$ cat config.mk
export PLATFORM = ihp-sg13g2
export DESIGN_NAME = mem_access_sequencer_flat
export DESIGN_NICKNAME = d
export VERILOG_FILES = /design/src/rtl/mem_access_sequencer_if.sv /design/src/rtl/mem_access_sequencer.sv /design/src/flat_wrapper.sv
export SDC_FILE = /design/constraint.sdc
export NUM_CORES = 1
export LEC_CHECK = 0
export ABC_CLOCK_PERIOD_IN_PS = 1300
export BUFFER_PORTS_ARGS = -buffer_cell sg13g2_buf_2
export CORE_AREA = 20 20 83 86
export DETAILED_ROUTE_END_ITERATION = 8
export DIE_AREA = 0 0 103 106
export PLACE_DENSITY_LB_ADDON = 0.3
export SLEW_MARGIN = 30
export SYNTH_ARGS = -nofsm -noshare
export SYNTH_HDL_FRONTEND = slang
export SYNTH_SLANG_ARGS = --single-unit
$ cat constraint.sdc
create_clock -name clock -period 1.3 [get_ports clock]
set_input_delay 0.065 -clock clock [delete_from_list [all_inputs] [get_ports clock]]
set_output_delay 0.065 -clock clock [all_outputs]
set_load 0.005 [all_outputs]
$ cat src/rtl/mem_access_sequencer_if.sv
// Request/strobe bundle between the control unit, the memory access sequencer
// and the byte-split memory block (memH/memL).
interface mem_access_sequencer_if;
    logic       fetch_req;
    logic       fetch_ack;
    logic       data_req;
    logic       data_we;
    logic [1:0] data_size;
    logic       data_asel;
    logic       data_ack;
    logic       busy;
    logic       ctrl;
    logic       memRd;
    logic       memWr;
    logic [1:0] I;
    logic       ir_wr;
    logic       mdr_l;
    logic       mdr_h;

    // control-unit side: raises requests, consumes acks and observes strobes
    modport master (
        output fetch_req, data_req, data_we, data_size, data_asel,
        input  fetch_ack, data_ack, busy, ctrl, memRd, memWr, I, ir_wr, mdr_l, mdr_h
    );

    modport slave (
        input  fetch_req, data_req, data_we, data_size, data_asel,
        output fetch_ack, data_ack, busy, ctrl, memRd, memWr, I, ir_wr, mdr_l, mdr_h
    );
endinterface

$ cat src/rtl/mem_access_sequencer.sv
// Arbitrates instruction fetch vs. data load/store and sequences memH/memL strobes.
// MEM_RR_ARB_EN selects strict alternation on contention instead of data priority.
module mem_access_sequencer #(
    parameter int RD_LAT   = 1,
    parameter int MAX_WAIT = 3
) (
    input logic                   clock,
    input logic                   reset,
    mem_access_sequencer_if.slave bus
);
    typedef enum logic [1:0] {IDLE, FETCH, DREAD, DWRITE} state_t;

    state_t     state, state_nxt;
    logic [2:0] rd_cnt;
    logic       rd_last;
    logic [1:0] size_q;
    logic       asel_q;
    logic [1:0] i_q;
    logic       grant_f, grant_d;
    logic       word;

`ifdef MEM_RR_ARB_EN
    logic last_data;

    assign grant_f = (state == IDLE) && bus.fetch_req && (!bus.data_req || last_data);

    always_ff @(posedge clock or posedge reset) begin
        if (reset)        last_data <= 1'b1;
        else if (grant_f) last_data <= 1'b0;
        else if (grant_d) last_data <= 1'b1;
    end
`else
    logic [3:0] starv;

    assign grant_f = (state == IDLE) && bus.fetch_req &&
                     (!bus.data_req || starv == 4'(MAX_WAIT));

    always_ff @(posedge clock or posedge reset) begin
        if (reset)        starv <= 4'd0;
        else if (grant_f) starv <= 4'd0;
        else if (grant_d && bus.fetch_req && starv != 4'(MAX_WAIT))
            starv <= starv + 4'd1;
    end
`endif

    assign grant_d = (state == IDLE) && bus.data_req && !grant_f;
    assign rd_last = (rd_cnt == 3'(RD_LAT - 1));
    assign word    = size_q[1];
    // address select is registered at grant and held through IDLE
    assign bus.I   = i_q;

    always_ff @(posedge clock or posedge reset) begin
        if (reset) begin
            state  <= IDLE;
            rd_cnt <= 3'd0;
            size_q <= 2'b00;
            asel_q <= 1'b0;
            i_q    <= 2'b10;
        end else begin
            state  <= state_nxt;
            rd_cnt <= ((state == FETCH || state == DREAD) && !rd_last) ? rd_cnt + 3'd1 : 3'd0;
            if (grant_f) i_q <= 2'b10;
            if (grant_d) begin
                size_q <= bus.data_size;
                asel_q <= bus.data_asel;
                i_q    <= {1'b0, bus.data_asel};
            end
        end
    end

    always_comb begin
        state_nxt     = state;
        bus.fetch_ack = 1'b0;
        bus.data_ack  = 1'b0;
        bus.ctrl      = 1'b0;
        bus.memRd     = 1'b0;
        bus.memWr     = 1'b0;
        bus.ir_wr     = 1'b0;
        bus.mdr_l     = 1'b0;
        bus.mdr_h     = 1'b0;
        bus.busy      = (state != IDLE);
        case (state)
            IDLE: begin
                if (grant_f)      state_nxt = FETCH;
                else if (grant_d) state_nxt = bus.data_we ? DWRITE : DREAD;
            end
            FETCH: begin
                bus.memRd = 1'b1;
                bus.ctrl  = 1'b1;
                if (rd_last) begin
                    bus.ir_wr     = 1'b1;
                    bus.fetch_ack = 1'b1;
                    state_nxt     = IDLE;
                end
            end
            DREAD: begin
                bus.memRd = 1'b1;
                bus.ctrl  = word;
                if (rd_last) begin
                    // size 00 = low byte, 01 = high byte, 1x = word
                    bus.mdr_l    = word || !size_q[0];
                    bus.mdr_h    = word ||  size_q[0];
                    bus.data_ack = 1'b1;
                    state_nxt    = IDLE;
                end
            end
            DWRITE: begin
                bus.memWr    = 1'b1;
                bus.ctrl     = word;
                bus.data_ack = 1'b1;
                state_nxt    = IDLE;
            end
            default: state_nxt = IDLE;
        endcase
    end

    // asel only matters through i_q; keep the latched copy for visibility
    logic unused_asel;
    assign unused_asel = asel_q;
endmodule

$ cat src/flat_wrapper.sv
// flat-port wrapper written by rule: the top's interface ports become plain ports
module mem_access_sequencer_flat 
#(
    parameter int RD_LAT   = 1,
    parameter int MAX_WAIT = 3
)
  (clock, reset, bus_fetch_req, bus_data_req, bus_data_we, bus_data_size, bus_data_asel, bus_fetch_ack, bus_data_ack, bus_busy, bus_ctrl, bus_memRd, bus_memWr, bus_I, bus_ir_wr, bus_mdr_l, bus_mdr_h);
  mem_access_sequencer_if bus_i ();
  input logic clock;
  input logic reset;
  input wire logic [$bits(bus_i.fetch_req)-1:0] bus_fetch_req;
  input wire logic [$bits(bus_i.data_req)-1:0] bus_data_req;
  input wire logic [$bits(bus_i.data_we)-1:0] bus_data_we;
  input wire logic [$bits(bus_i.data_size)-1:0] bus_data_size;
  input wire logic [$bits(bus_i.data_asel)-1:0] bus_data_asel;
  output wire logic [$bits(bus_i.fetch_ack)-1:0] bus_fetch_ack;
  output wire logic [$bits(bus_i.data_ack)-1:0] bus_data_ack;
  output wire logic [$bits(bus_i.busy)-1:0] bus_busy;
  output wire logic [$bits(bus_i.ctrl)-1:0] bus_ctrl;
  output wire logic [$bits(bus_i.memRd)-1:0] bus_memRd;
  output wire logic [$bits(bus_i.memWr)-1:0] bus_memWr;
  output wire logic [$bits(bus_i.I)-1:0] bus_I;
  output wire logic [$bits(bus_i.ir_wr)-1:0] bus_ir_wr;
  output wire logic [$bits(bus_i.mdr_l)-1:0] bus_mdr_l;
  output wire logic [$bits(bus_i.mdr_h)-1:0] bus_mdr_h;
  assign bus_i.fetch_req = bus_fetch_req;
  assign bus_i.data_req = bus_data_req;
  assign bus_i.data_we = bus_data_we;
  assign bus_i.data_size = bus_data_size;
  assign bus_i.data_asel = bus_data_asel;
  assign bus_fetch_ack = bus_i.fetch_ack;
  assign bus_data_ack = bus_i.data_ack;
  assign bus_busy = bus_i.busy;
  assign bus_ctrl = bus_i.ctrl;
  assign bus_memRd = bus_i.memRd;
  assign bus_memWr = bus_i.memWr;
  assign bus_I = bus_i.I;
  assign bus_ir_wr = bus_i.ir_wr;
  assign bus_mdr_l = bus_i.mdr_l;
  assign bus_mdr_h = bus_i.mdr_h;
  mem_access_sequencer #(.RD_LAT(RD_LAT), .MAX_WAIT(MAX_WAIT)) u_core (.clock(clock), .reset(reset), .bus(bus_i));
endmodule
==> out/qor.txt, run 1 <==
routed vias/inst - 5.74
maximum root-to-sink buffer count - 2
tap cell count - 0
vias in the first global route - 564
Metal2 wire length - 1170 um
Worst Reg-to-Reg Cells - 4
final setup fails - 0
Syn-to-layout area delta - 16.3%
switching portion of total power - 25.9%
Nets - 106
status - completed
first-pass GRT wire length - 3560 um
Crit path depth - 4
share of total power in combinational logic - 29.1%
Finished Core Util - 37.0%
Critical Path Fanout Max - 6
DRC - 0
initial antenna violation count - 0
max-slew violation count - 0
GRT overflow - 0
WS Path Type - register to primary output
Pwr Total - 0.00125 W
final number of hold-violating endpoints - 0
Vias - 557
setup bufs post-CTS - 0
Hold Path Class - input pin to register
crit end category - primary output
Antenna diodes - 0
pin count of the biggest net entering global routing - 9
CTS Hold Bufs - 0
std cell rows - 16
Clock Sinks - 13
RSZ-0062 raised after global routing - no
setup tns final - 0 ns
Initial Util - 31.8%
Relative slew margins - 85.2%
CP arrival - 1.06 ns
fin crit share - 86.8%
CTS tree - done
Synth area leader - dfrbpq_1
Yosys cell types - 23
flops & latches, synth - 13
fin area - 1400 sq um
Peak VDD IR - 5.11 mV
most frequent cells in the layout - 21 x buf_2, 13 x dfrbpq_1, 11 x inv_1, 9 x o21ai_1, 7 x nor2_1
H-tree depth - 1
antenna-violating nets left - 0
Metal3 WL - 1030 um
max incr delay on CP - 0.33 ns
final WL - 2200 um
GRT Total Usage - 2.97%
post-synth top area share - 53.0%
critical-path cell list - nor3_1 -> nand2b_1 -> a21oi_1 -> buf_2
DIE AREA - 10,900 sq um
TritonCTS Buffers - 3
dpl hpwl - 1790 um
Port-buffer cells - 18
Pint - 0.000924 W
hold path cells - 2
commonest non-fill, non-tap cell in the layout - buf_2
die height - 106 um
1st-pass router iterations - 4
critical path launch point type - register
endpoint required time on the critical path - 1.24 ns
number of top-level pins - 19
pins over their fanout limit - 0
placer congestion estimate - 0.497
CP bufs+invs - 1
placed cell areas - 1360 sq um
Leak Pwr - 152 nW
die width - 103 um
post-route insts no fill - 97
Slew @ Worst Pin - 0.370 ns
slowest CP cell - nor3_1
Mapped Cells - 75
post_cts resized - 0
delay-heaviest family, CP - simple AND/OR/NAND/NOR gates
Worst-Skew Late Latency - 0.17 ns
DR iter-0 viols - 27
Seq pwr share - 60.6%
post-synthesis sequential area ratio - 53.0%
Clock Power Share - 10.3%
Metal4 WL - 0 um
max_cap viols - 0
placed cells - 93
Post-Syn Area per Cell - 16.0 sq um
Psw - 0.000323 W
share of post-route cells with drive strength above 1 - 24.7%
Clock Tree Root - buf_2
clk slew on worst S/H paths - 0.08 ns
Synthesized Nets - 83
Power Dens Cells - 893 nW/um^2
Yosys Warn Count - 1
Tmin final - 1.13 ns
Core Area - 3770 sq um
Synth area leaders - dfrbpq_1 53%, o21ai_1 6.8%, inv_1 4.5%, nor2_1 4.2%, mux2_1 3.0%
Final Skew - 0.00812 ns
Avg WL per Cell - 22.7 um
Cell Area, Synth - 1200 sq um
fmax - 0.886 GHz
## power by group through the flow
stage	Clock, W	Combinational, W	Sequential [W]
after global placement	0	0.000365	0.000766
after floorplan	0	0.000217	0.000751
final	0.000129	0.000363	0.000756
after CTS	0.000134	0.000374	0.000758
after global routing	0.000145	0.000410	0.000768
after detailed placement	0	0.000373	0.000769
## final timing paths
check,to,slack [ns],start
hold reg to reg,u_core.bus.I[1]$_DFFE_PP1P_,0.31,u_core.bus.I[1]$_DFFE_PP1P_
hold / removal,u_core.size_q[0]$_DFFE_PP0P_,0.09,bus_data_size[0]
setup / recovery,bus_mdr_h,0.17,u_core.rd_cnt[0]$_DFF_PP0_
min in group asynchronous,u_core.rd_cnt[2]$_DFF_PP0_,0.27,reset
max in group asynchronous,u_core.state[1]$_DFFE_PP0P_,0.79,reset
setup reg to reg,u_core.size_q[1]$_DFFE_PP0P_,0.36,u_core.starv[0]$_DFFE_PP0P_
## metrics by stage
stage          hold slack [ns]  setup WS, ns
2_1_floorplan            0.175         0.487
3_3_place_gp             0.241         0.386
3_5_place_dp             0.260         0.372
4_1_cts                 0.0787         0.154
5_1_grt                 0.0646        0.0298
6_report                0.0851         0.172
## flip-flops by register name, summed over array words and instances, names as in the netlist
| register | count |
|---|---|
| u_core.bus.I | 2 |
| u_core.state | 2 |
| u_core.starv | 4 |
| u_core.rd_cnt | 3 |
| u_core.size_q | 2 |
## area by class of cell
type | count | area, sq um
Clock buffer | 3 | 27.2
Sequential cell | 13 | 637
Inverter | 10 | 54.4
Clock inverter | 1 | 5.44
Fill cell | 256 | 2380
Timing Repair Buffer | 19 | 171
Multi-Input combinational cell | 51 | 503
## per-layer routing
| metal | share of wire, % | GRT usage (%) |
|---|---|---|
| Metal5 | 0 | 0 |
| Metal4 | 0 | 0 |
| Metal3 | 47 | 5.04 |
| Metal2 | 53 | 7.13 |
## Yosys cell counts
cell and count:
dfrbpq_1 13, inv_1 10, o21ai_1 9, nor2_1 7
nand2_1 5, nand2b_1 4, a21oi_1 3, and2_1 3
nand3_1 3, a221oi_1 2, mux2_1 2, nor2b_1 2
nor3_1 2, a21o_1 1, a22oi_1 1, and2_2 1
and4_2 1, buf_1 1, nand3b_1 1, nor2_2 1
nor4_1 1, xnor2_1 1, xor2_1 1
## kinds of logic after synthesis
| group | after synthesis | synth area share [%] |
|---|---|---|
| simple gates | 31 | 23.0 |
| compound gates | 16 | 13.4 |
| flops | 13 | 53.0 |
| buf+inv | 11 | 5.14 |
| xor+xnor | 2 | 2.42 |
| mux | 2 | 3.02 |
Power figures use the tool's default switching activity.
==> run 2, diff against run 1 <==
--- a/config.mk
+++ b/config.mk
@@ -10,6 +10,7 @@
 export CORE_AREA = 20 20 83 86
 export DETAILED_ROUTE_END_ITERATION = 8
 export DIE_AREA = 0 0 103 106
+export MAX_ROUTING_LAYER = Metal4
 export PLACE_DENSITY_LB_ADDON = 0.3
 export SLEW_MARGIN = 30
 export SYNTH_ARGS = -nofsm -noshare
==> out/qor.txt, run 2 (synthesis results as in run 1) <==
status - completed (unchanged)
final WL - 2200 um (about the same)
max reg flops - 4 (unchanged)
Power Dens Cells - 893 nW/um^2 (about the same)
Hold Path Class - input pin to register (unchanged)
Slew @ Worst Pin - 0.368 ns (was 0.370 ns)
Critical Path Fanout Max - 6 (unchanged)
reg-to-reg slack, setup - 0.37 ns (was 0.36 ns)
critical path launch point type - register (unchanged)
max-slew violation count - 0 (unchanged)
tap cell count - 0 (unchanged)
DIE AREA - 10,900 sq um (unchanged)
fin crit share - 86.6% (was 86.8%)
setup bufs post-CTS - 0 (unchanged)
Leak Pwr - 152 nW (unchanged)
Worst-Skew Late Latency - 0.17 ns (about the same)
first-pass GRT wire length - 3540 um (was 3560 um)
crit path to - bus_mdr_h (unchanged)
die height - 106 um (unchanged)
share of post-route cells with drive strength above 1 - 24.7% (unchanged)
max_cap viols - 0 (unchanged)
placed cell areas - 1360 sq um (unchanged)
post_cts resized - 0 (unchanged)
crit end category - primary output (unchanged)
CTS tree - done (unchanged)
Worst Reg-to-Reg Cells - 4 (unchanged)
clk slew on worst S/H paths - 0.08 ns (about the same)
fin area - 1400 sq um (unchanged)
CP arrival - 1.06 ns (about the same)
Final Skew - 0.00906 ns (was 0.00812 ns)
commonest non-fill, non-tap cell in the layout - buf_2 (unchanged)
Critical Path Start - u_core.rd_cnt[0]$_DFF_PP0_ (unchanged)
initial antenna violation count - 0 (unchanged)
endpoint required time on the critical path - 1.24 ns (about the same)
Metal2 usage - 7.03% (was 7.13%)
antenna-violating nets left - 0 (unchanged)
Core Area - 3770 sq um (unchanged)
fmax - 0.888 GHz (was 0.886 GHz)
FF-to-FF Start - u_core.state[0]$_DFFE_PP0P_ (was u_core.starv[0]$_DFFE_PP0P_)
Relative slew margins - 85.3% (was 85.2%)
biggest regs - u_core.starv (4), u_core.rd_cnt (3) (unchanged)
final number of hold-violating endpoints - 0 (unchanged)
Port-buffer cells - 18 (unchanged)
die width - 103 um (unchanged)
placer congestion estimate - 0.618 (was 0.497)
Clock Tree Root - buf_2 (unchanged)
Initial Util - 31.8% (unchanged)
GRT overflow - 0 (unchanged)
vias in the first global route - 572 (was 564)
most frequent cells in the layout - 21 x buf_2, 13 x dfrbpq_1, 11 x inv_1, 9 x o21ai_1, 7 x nor2_1 (unchanged)
TritonCTS Buffers - 3 (unchanged)
Most Crowded Layer GR - Metal2 (unchanged)
pins over their fanout limit - 0 (unchanged)
setup tns final - 0 ns (unchanged)
Peak VDD IR - 5.12 mV (was 5.11 mV)
H-tree depth - 1 (unchanged)
Vias - 560 (was 557)
pin count of the biggest net entering global routing - 9 (unchanged)
routed vias/inst - 5.77 (was 5.74)
Metal3 Resource Use GR - 5.04% (unchanged)
Antenna diodes - 0 (unchanged)
1st-pass router iterations - 3 (was 4)
Metal4 Use GR - 0% (unchanged)
number of top-level pins - 19 (unchanged)
maximum root-to-sink buffer count - 2 (unchanged)
Clock Sinks - 13 (unchanged)
Syn-to-layout area delta - 16.3% (unchanged)
final setup fails - 0 (unchanged)
WS Path Type - register to primary output (unchanged)
std cell rows - 16 (unchanged)
GRT Total Usage - 4.14% (was 2.97%)
RSZ-0062 raised after global routing - no (unchanged)
DRC - 0 (unchanged)
worst flop-to-flop path endpoint - u_core.starv[3]$_DFFE_PP0P_ (was u_core.size_q[1]$_DFFE_PP0P_)
Biggest register - u_core.starv (unchanged)
Avg WL per Cell - 22.6 um (was 22.7 um)
Tmin final - 1.13 ns (about the same)
DR iter-0 viols - 25 (was 27)
Nets - 106 (unchanged)
dpl hpwl - 1790 um (unchanged)
CTS Hold Bufs - 0 (unchanged)
[run 2: cell counts in the layout (fill, tap and decap cells not counted)]
Identical to the previous run, type by type.
[run 2: layer usage]
| layer | wire, um | vias up |
|---|---|---|
| Metal5 | 0 | - |
| Metal4 | 0 | 0 |
| Metal3 | 1060 | 0 |
| Metal2 | 1140 | 256 |
| Metal1 | - | 304 |
[run 2: cell type report]
class                           count  area, sq um
Inverter                           10         54.4
Sequential cell                    13          637
Clock buffer                        3         27.2
Multi-Input combinational cell     51          503
Timing Repair Buffer               19          171
Fill cell                         256         2380
Clock inverter                      1         5.44
[run 2: report_power, final]
part / internal [W] / switching [W]
Clock: 0.0000488 / 0.0000811
Sequential: 0.000690 / 0.0000656
Combinational: 0.000185 / 0.000177
Total: 0.000924 / 0.000324
[run 2: worst min path at each step]
stage                     startpoint                      endpoint  slack (ns)  cells past startpoint
finish              bus_data_size[0]  u_core.size_q[0]$_DFFE_PP0P_        0.08                      2
global route        bus_data_size[1]  u_core.size_q[1]$_DFFE_PP0P_        0.06                      2
CTS                 bus_data_size[1]  u_core.size_q[1]$_DFFE_PP0P_        0.08                      2
detailed placement  bus_data_size[0]  u_core.size_q[0]$_DFFE_PP0P_        0.26                      2
global placement       bus_data_asel   u_core.bus.I[0]$_DFFE_PP0P_        0.24                      3
floorplan              bus_data_asel   u_core.bus.I[0]$_DFFE_PP0P_        0.18                      2
[run 2: critical path: stages (launching register included)]
cell	delay (ns)
dfrbpq_1	0.22
nor3_1	0.33
nand2b_1	0.15
a21oi_1	0.09
buf_2	0.09
[run 2: through the flow]
step	total power [W]	setup slack [ns]	hold WS, ns	cells	utilization, %
floorplan	0.000968	0.487	0.175	75	-
global placement	0.00113	0.386	0.241	93	36.2
detailed placement	0.00114	0.372	0.260	93	36.2
CTS	0.00127	0.154	0.0787	97	37.0
global route	0.00132	0.0298	0.0646	97	37.0
finish	0.00125	0.174	0.0843	97	37.0
==> run 3, diff against run 2 <==
--- a/config.mk
+++ b/config.mk
@@ -5,6 +5,7 @@
 export SDC_FILE = /design/constraint.sdc
 export NUM_CORES = 1
 export LEC_CHECK = 0
+export ABC_AREA = 1
 export ABC_CLOCK_PERIOD_IN_PS = 1300
 export BUFFER_PORTS_ARGS = -buffer_cell sg13g2_buf_2
 export CORE_AREA = 20 20 83 86
==> out/qor.txt, run 3 <==
status - completed (unchanged)
crit end category - register (was primary output)
fin crit share - 72.2% (was 86.6%)
Hold Path Class - input pin to register (unchanged)
max_cap viols - 0 (unchanged)
setup bufs post-CTS - 0 (unchanged)
most numerous cell in the Yosys netlist - nand2_1 (was dfrbpq_1)
CP arrival - 1.00 ns (was 1.06 ns)
vias in the first global route - 609 (was 572)
number of top-level pins - 19 (unchanged)
setup tns final - 0 ns (unchanged)
TritonCTS Buffers - 3 (unchanged)
Synth area leader - dfrbpq_1 (unchanged)
pin count of the biggest net entering global routing - 9 (unchanged)
flops & latches, synth - 13 (unchanged)
routed vias/inst - 5.34 (was 5.77)
most instantiated cells after synthesis - 16 x nand2_1, 13 x dfrbpq_1, 13 x inv_1 (was 13 x dfrbpq_1, 10 x inv_1, 9 x o21ai_1)
share of post-route cells with drive strength above 1 - 27.0% (was 24.7%)
critical-path cell list - nor2_2 -> buf_1 -> nand3b_1 -> inv_1 -> a21oi_1 -> nor2_1 -> a21oi_1 (was nor3_1 -> nand2b_1 -> a21oi_1 -> buf_2)
Initial Util - 33.4% (was 31.8%)
Psw - 0.000399 W (was 0.000324 W)
GRT Total Usage - 4.20% (was 4.14%)
Post-Syn Area per Cell - 14.3 sq um (was 16.0 sq um)
Synthesized Nets - 96 (was 83)
Yosys Warn Count - 1 (unchanged)
Critical Path Fanout Max - 8 (was 6)
std cell rows - 16 (unchanged)
main combinational cell family by area after synthesis - simple AND/OR/NAND/NOR gates (unchanged)
post_cts resized - 0 (unchanged)
Nets - 120 (was 106)
Mapped Cells - 88 (was 75)
critical path launch point type - register (unchanged)
antenna-violating nets left - 0 (unchanged)
max reg flops - 4 (unchanged)
Avg WL per Cell - 19.9 um (was 22.6 um)
DIE AREA - 10,900 sq um (unchanged)
H-tree depth - 1 (unchanged)
Tmin final - 0.939 ns (was 1.13 ns)
DRC - 0 (unchanged)
Antenna diodes - 0 (unchanged)
endpoint required time on the critical path - 1.36 ns (was 1.24 ns)
CTS Hold Bufs - 0 (unchanged)
die height - 106 um (unchanged)
delay-heaviest family, CP - simple AND/OR/NAND/NOR gates (unchanged)
CP dominant cell by count - a21oi_1
fin area - 1460 sq um (was 1400 sq um)
Compound-Gate Fraction of Synth Area - 7.63% (was 13.4%)
Port-buffer cells - 18 (unchanged)
final WL - 2210 um (was 2200 um)
Relative slew margins - 91.4% (was 85.3%)
Clock Tree Root - buf_2 (unchanged)
RSZ-0062 raised after global routing - no (unchanged)
max incr delay on CP - 0.24 ns (was 0.33 ns)
slowest CP cell - dfrbpq_1 (was nor3_1)
Pint - 0.000990 W (was 0.000924 W)
pins over their fanout limit - 0 (unchanged)
post-synthesis sequential area ratio - 50.5% (was 53.0%)
Yosys cell types - 22 (was 23)
CTS tree - done (unchanged)
Vias - 593 (was 560)
Cell Area, Synth - 1260 sq um (was 1200 sq um)
XOR/XNOR Fraction of Synth Area - 2.30% (was 2.42%)
Final Skew - 0.00219 ns (was 0.00906 ns)
fmax - 1.06 GHz (was 0.888 GHz)
switching portion of total power - 28.7% (was 26.0%)
die width - 103 um (unchanged)
most frequent cells in the layout - 21 x buf_2, 16 x nand2_1, 14 x inv_1, 13 x dfrbpq_1, 12 x nor2_1 (was 21 x buf_2, 13 x dfrbpq_1, 11 x inv_1, 9 x o21ai_1, 7 x nor2_1)
DR iter-0 viols - 28 (was 25)
commonest non-fill, non-tap cell in the layout - buf_2 (unchanged)
GRT overflow - 0 (unchanged)
biggest regs - u_core.starv (4), u_core.rd_cnt (3) (unchanged)
1st-pass router iterations - 4 (was 3)
Clock Sinks - 13 (unchanged)
initial antenna violation count - 0 (unchanged)
Slew @ Worst Pin - 0.215 ns (was 0.368 ns)
Seq pwr share - 56.4% (was 60.6%)
max-slew violation count - 0 (unchanged)
final setup fails - 0 (unchanged)
first-pass GRT wire length - 3550 um (was 3540 um)
dpl hpwl - 1840 um (was 1790 um)
Core Area - 3770 sq um (unchanged)
maximum root-to-sink buffer count - 2 (unchanged)
clk slew on worst S/H paths - 0.07 ns (was 0.08 ns)
Syn-to-layout area delta - 16.1% (was 16.3%)
post-synth top area share - 50.5% (was 53.0%)
Clock Power Share - 9.4% (was 10.4%)
Top FF cell, synth - dfrbpq_1 (unchanged)
CP bufs+invs - 2 (was 1)
share of total power in combinational logic - 34.3% (was 29.0%)
Power Dens Cells - 949 nW/um^2 (was 893 nW/um^2)
WS Path Type - register to register (was register to primary output)
post-synthesis mux area share - 0% (was 3.02%)
Worst-Skew Late Latency - 0.17 ns (about the same)
Leak Pwr - 149 nW (was 152 nW)
tap cell count - 0 (unchanged)
placer congestion estimate - 0.599 (was 0.618)
Synth area leaders - dfrbpq_1 51%, nand2_1 9.2%, nor2_1 6.9%, inv_1 5.6%, a21oi_1 3.6% (was dfrbpq_1 53%, o21ai_1 6.8%, inv_1 4.5%, nor2_1 4.2%, mux2_1 3.0%)
simple-gate share of the synthesized area - 31.9% (was 23.0%)
Peak VDD IR - 2.51 mV (was 5.12 mV)
final number of hold-violating endpoints - 0 (unchanged)
placed cell areas - 1430 sq um (was 1360 sq um)
Biggest register - u_core.starv (unchanged)
run 3: worst min-delay path, stage by stage:
cell     delay [ns]
buf_2          0.06
nand4_1        0.04
nand2_1        0.04
run 3: kinds of logic (layout without fill, tap and decap cells):
logic type / after synthesis / in the layout
AO/OA/AOI/OAI: 10 / 10
AND/OR/NAND/NOR: 47 / 47
buffers and inverters: 16 / 39
flip-flops: 13 / 13
XOR/XNOR: 2 / 2
run 3: power by group through the flow:
stage          clock, W  sequential [W]  combinational [W]
2_1_floorplan         0        0.000781           0.000300
3_3_place_gp          0        0.000792           0.000486
3_5_place_dp          0        0.000798           0.000487
4_1_cts        0.000139        0.000782           0.000494
5_1_grt        0.000153        0.000789           0.000552
6_report       0.000130        0.000783           0.000476
run 3: path summary, 6_finish.rpt:
kind | startpoint | depth (start not counted) | endpoint | slack, ns
setup / recovery | u_core.state[1]$_DFFE_PP0P_ | 7 | u_core.state[0]$_DFFE_PP0P_ | 0.36
hold / removal | bus_data_size[0] | 3 | u_core.size_q[0]$_DFFE_PP0P_ | 0.06
setup reg to reg | u_core.state[1]$_DFFE_PP0P_ | 7 | u_core.state[0]$_DFFE_PP0P_ | 0.36
hold reg to reg | u_core.rd_cnt[0]$_DFF_PP0_ | 1 | u_core.rd_cnt[0]$_DFF_PP0_ | 0.30
max in group asynchronous | reset | 3 | u_core.state[0]$_DFFE_PP0P_ | 0.81
min in group asynchronous | reset | 2 | u_core.starv[0]$_DFFE_PP0P_ | 0.20
run 3: metrics by stage:
stage	util, %	cells	power, W	hold slack, ns	worst slack [ns]
6_report	38.8	111	0.00139	0.0581	0.361
5_1_grt	38.8	111	0.00149	0.0433	0.215
4_1_cts	38.8	111	0.00141	0.0476	0.348
3_5_place_dp	37.9	107	0.00129	0.246	0.371
3_3_place_gp	37.9	107	0.00128	0.245	0.397
2_1_floorplan	-	88	0.00108	0.168	0.457
run 3: cell type report:
cell class	count	area, sq um
Fill cell	251	2310
Clock inverter	1	5.44
Clock buffer	3	27.2
Multi-Input combinational cell	59	528
Inverter	15	88.9
Timing Repair Buffer	20	178
Sequential cell	13	637
run 3: routing by layer:
layer,vias to the layer above,track usage [%],part of all wire (%),wire [um]
Metal5,-,-,0,0
Metal4,0,0,0.18,4
Metal3,2,4.71,47,1040
Metal2,259,7.68,53,1170
Metal1,332,-,-,-
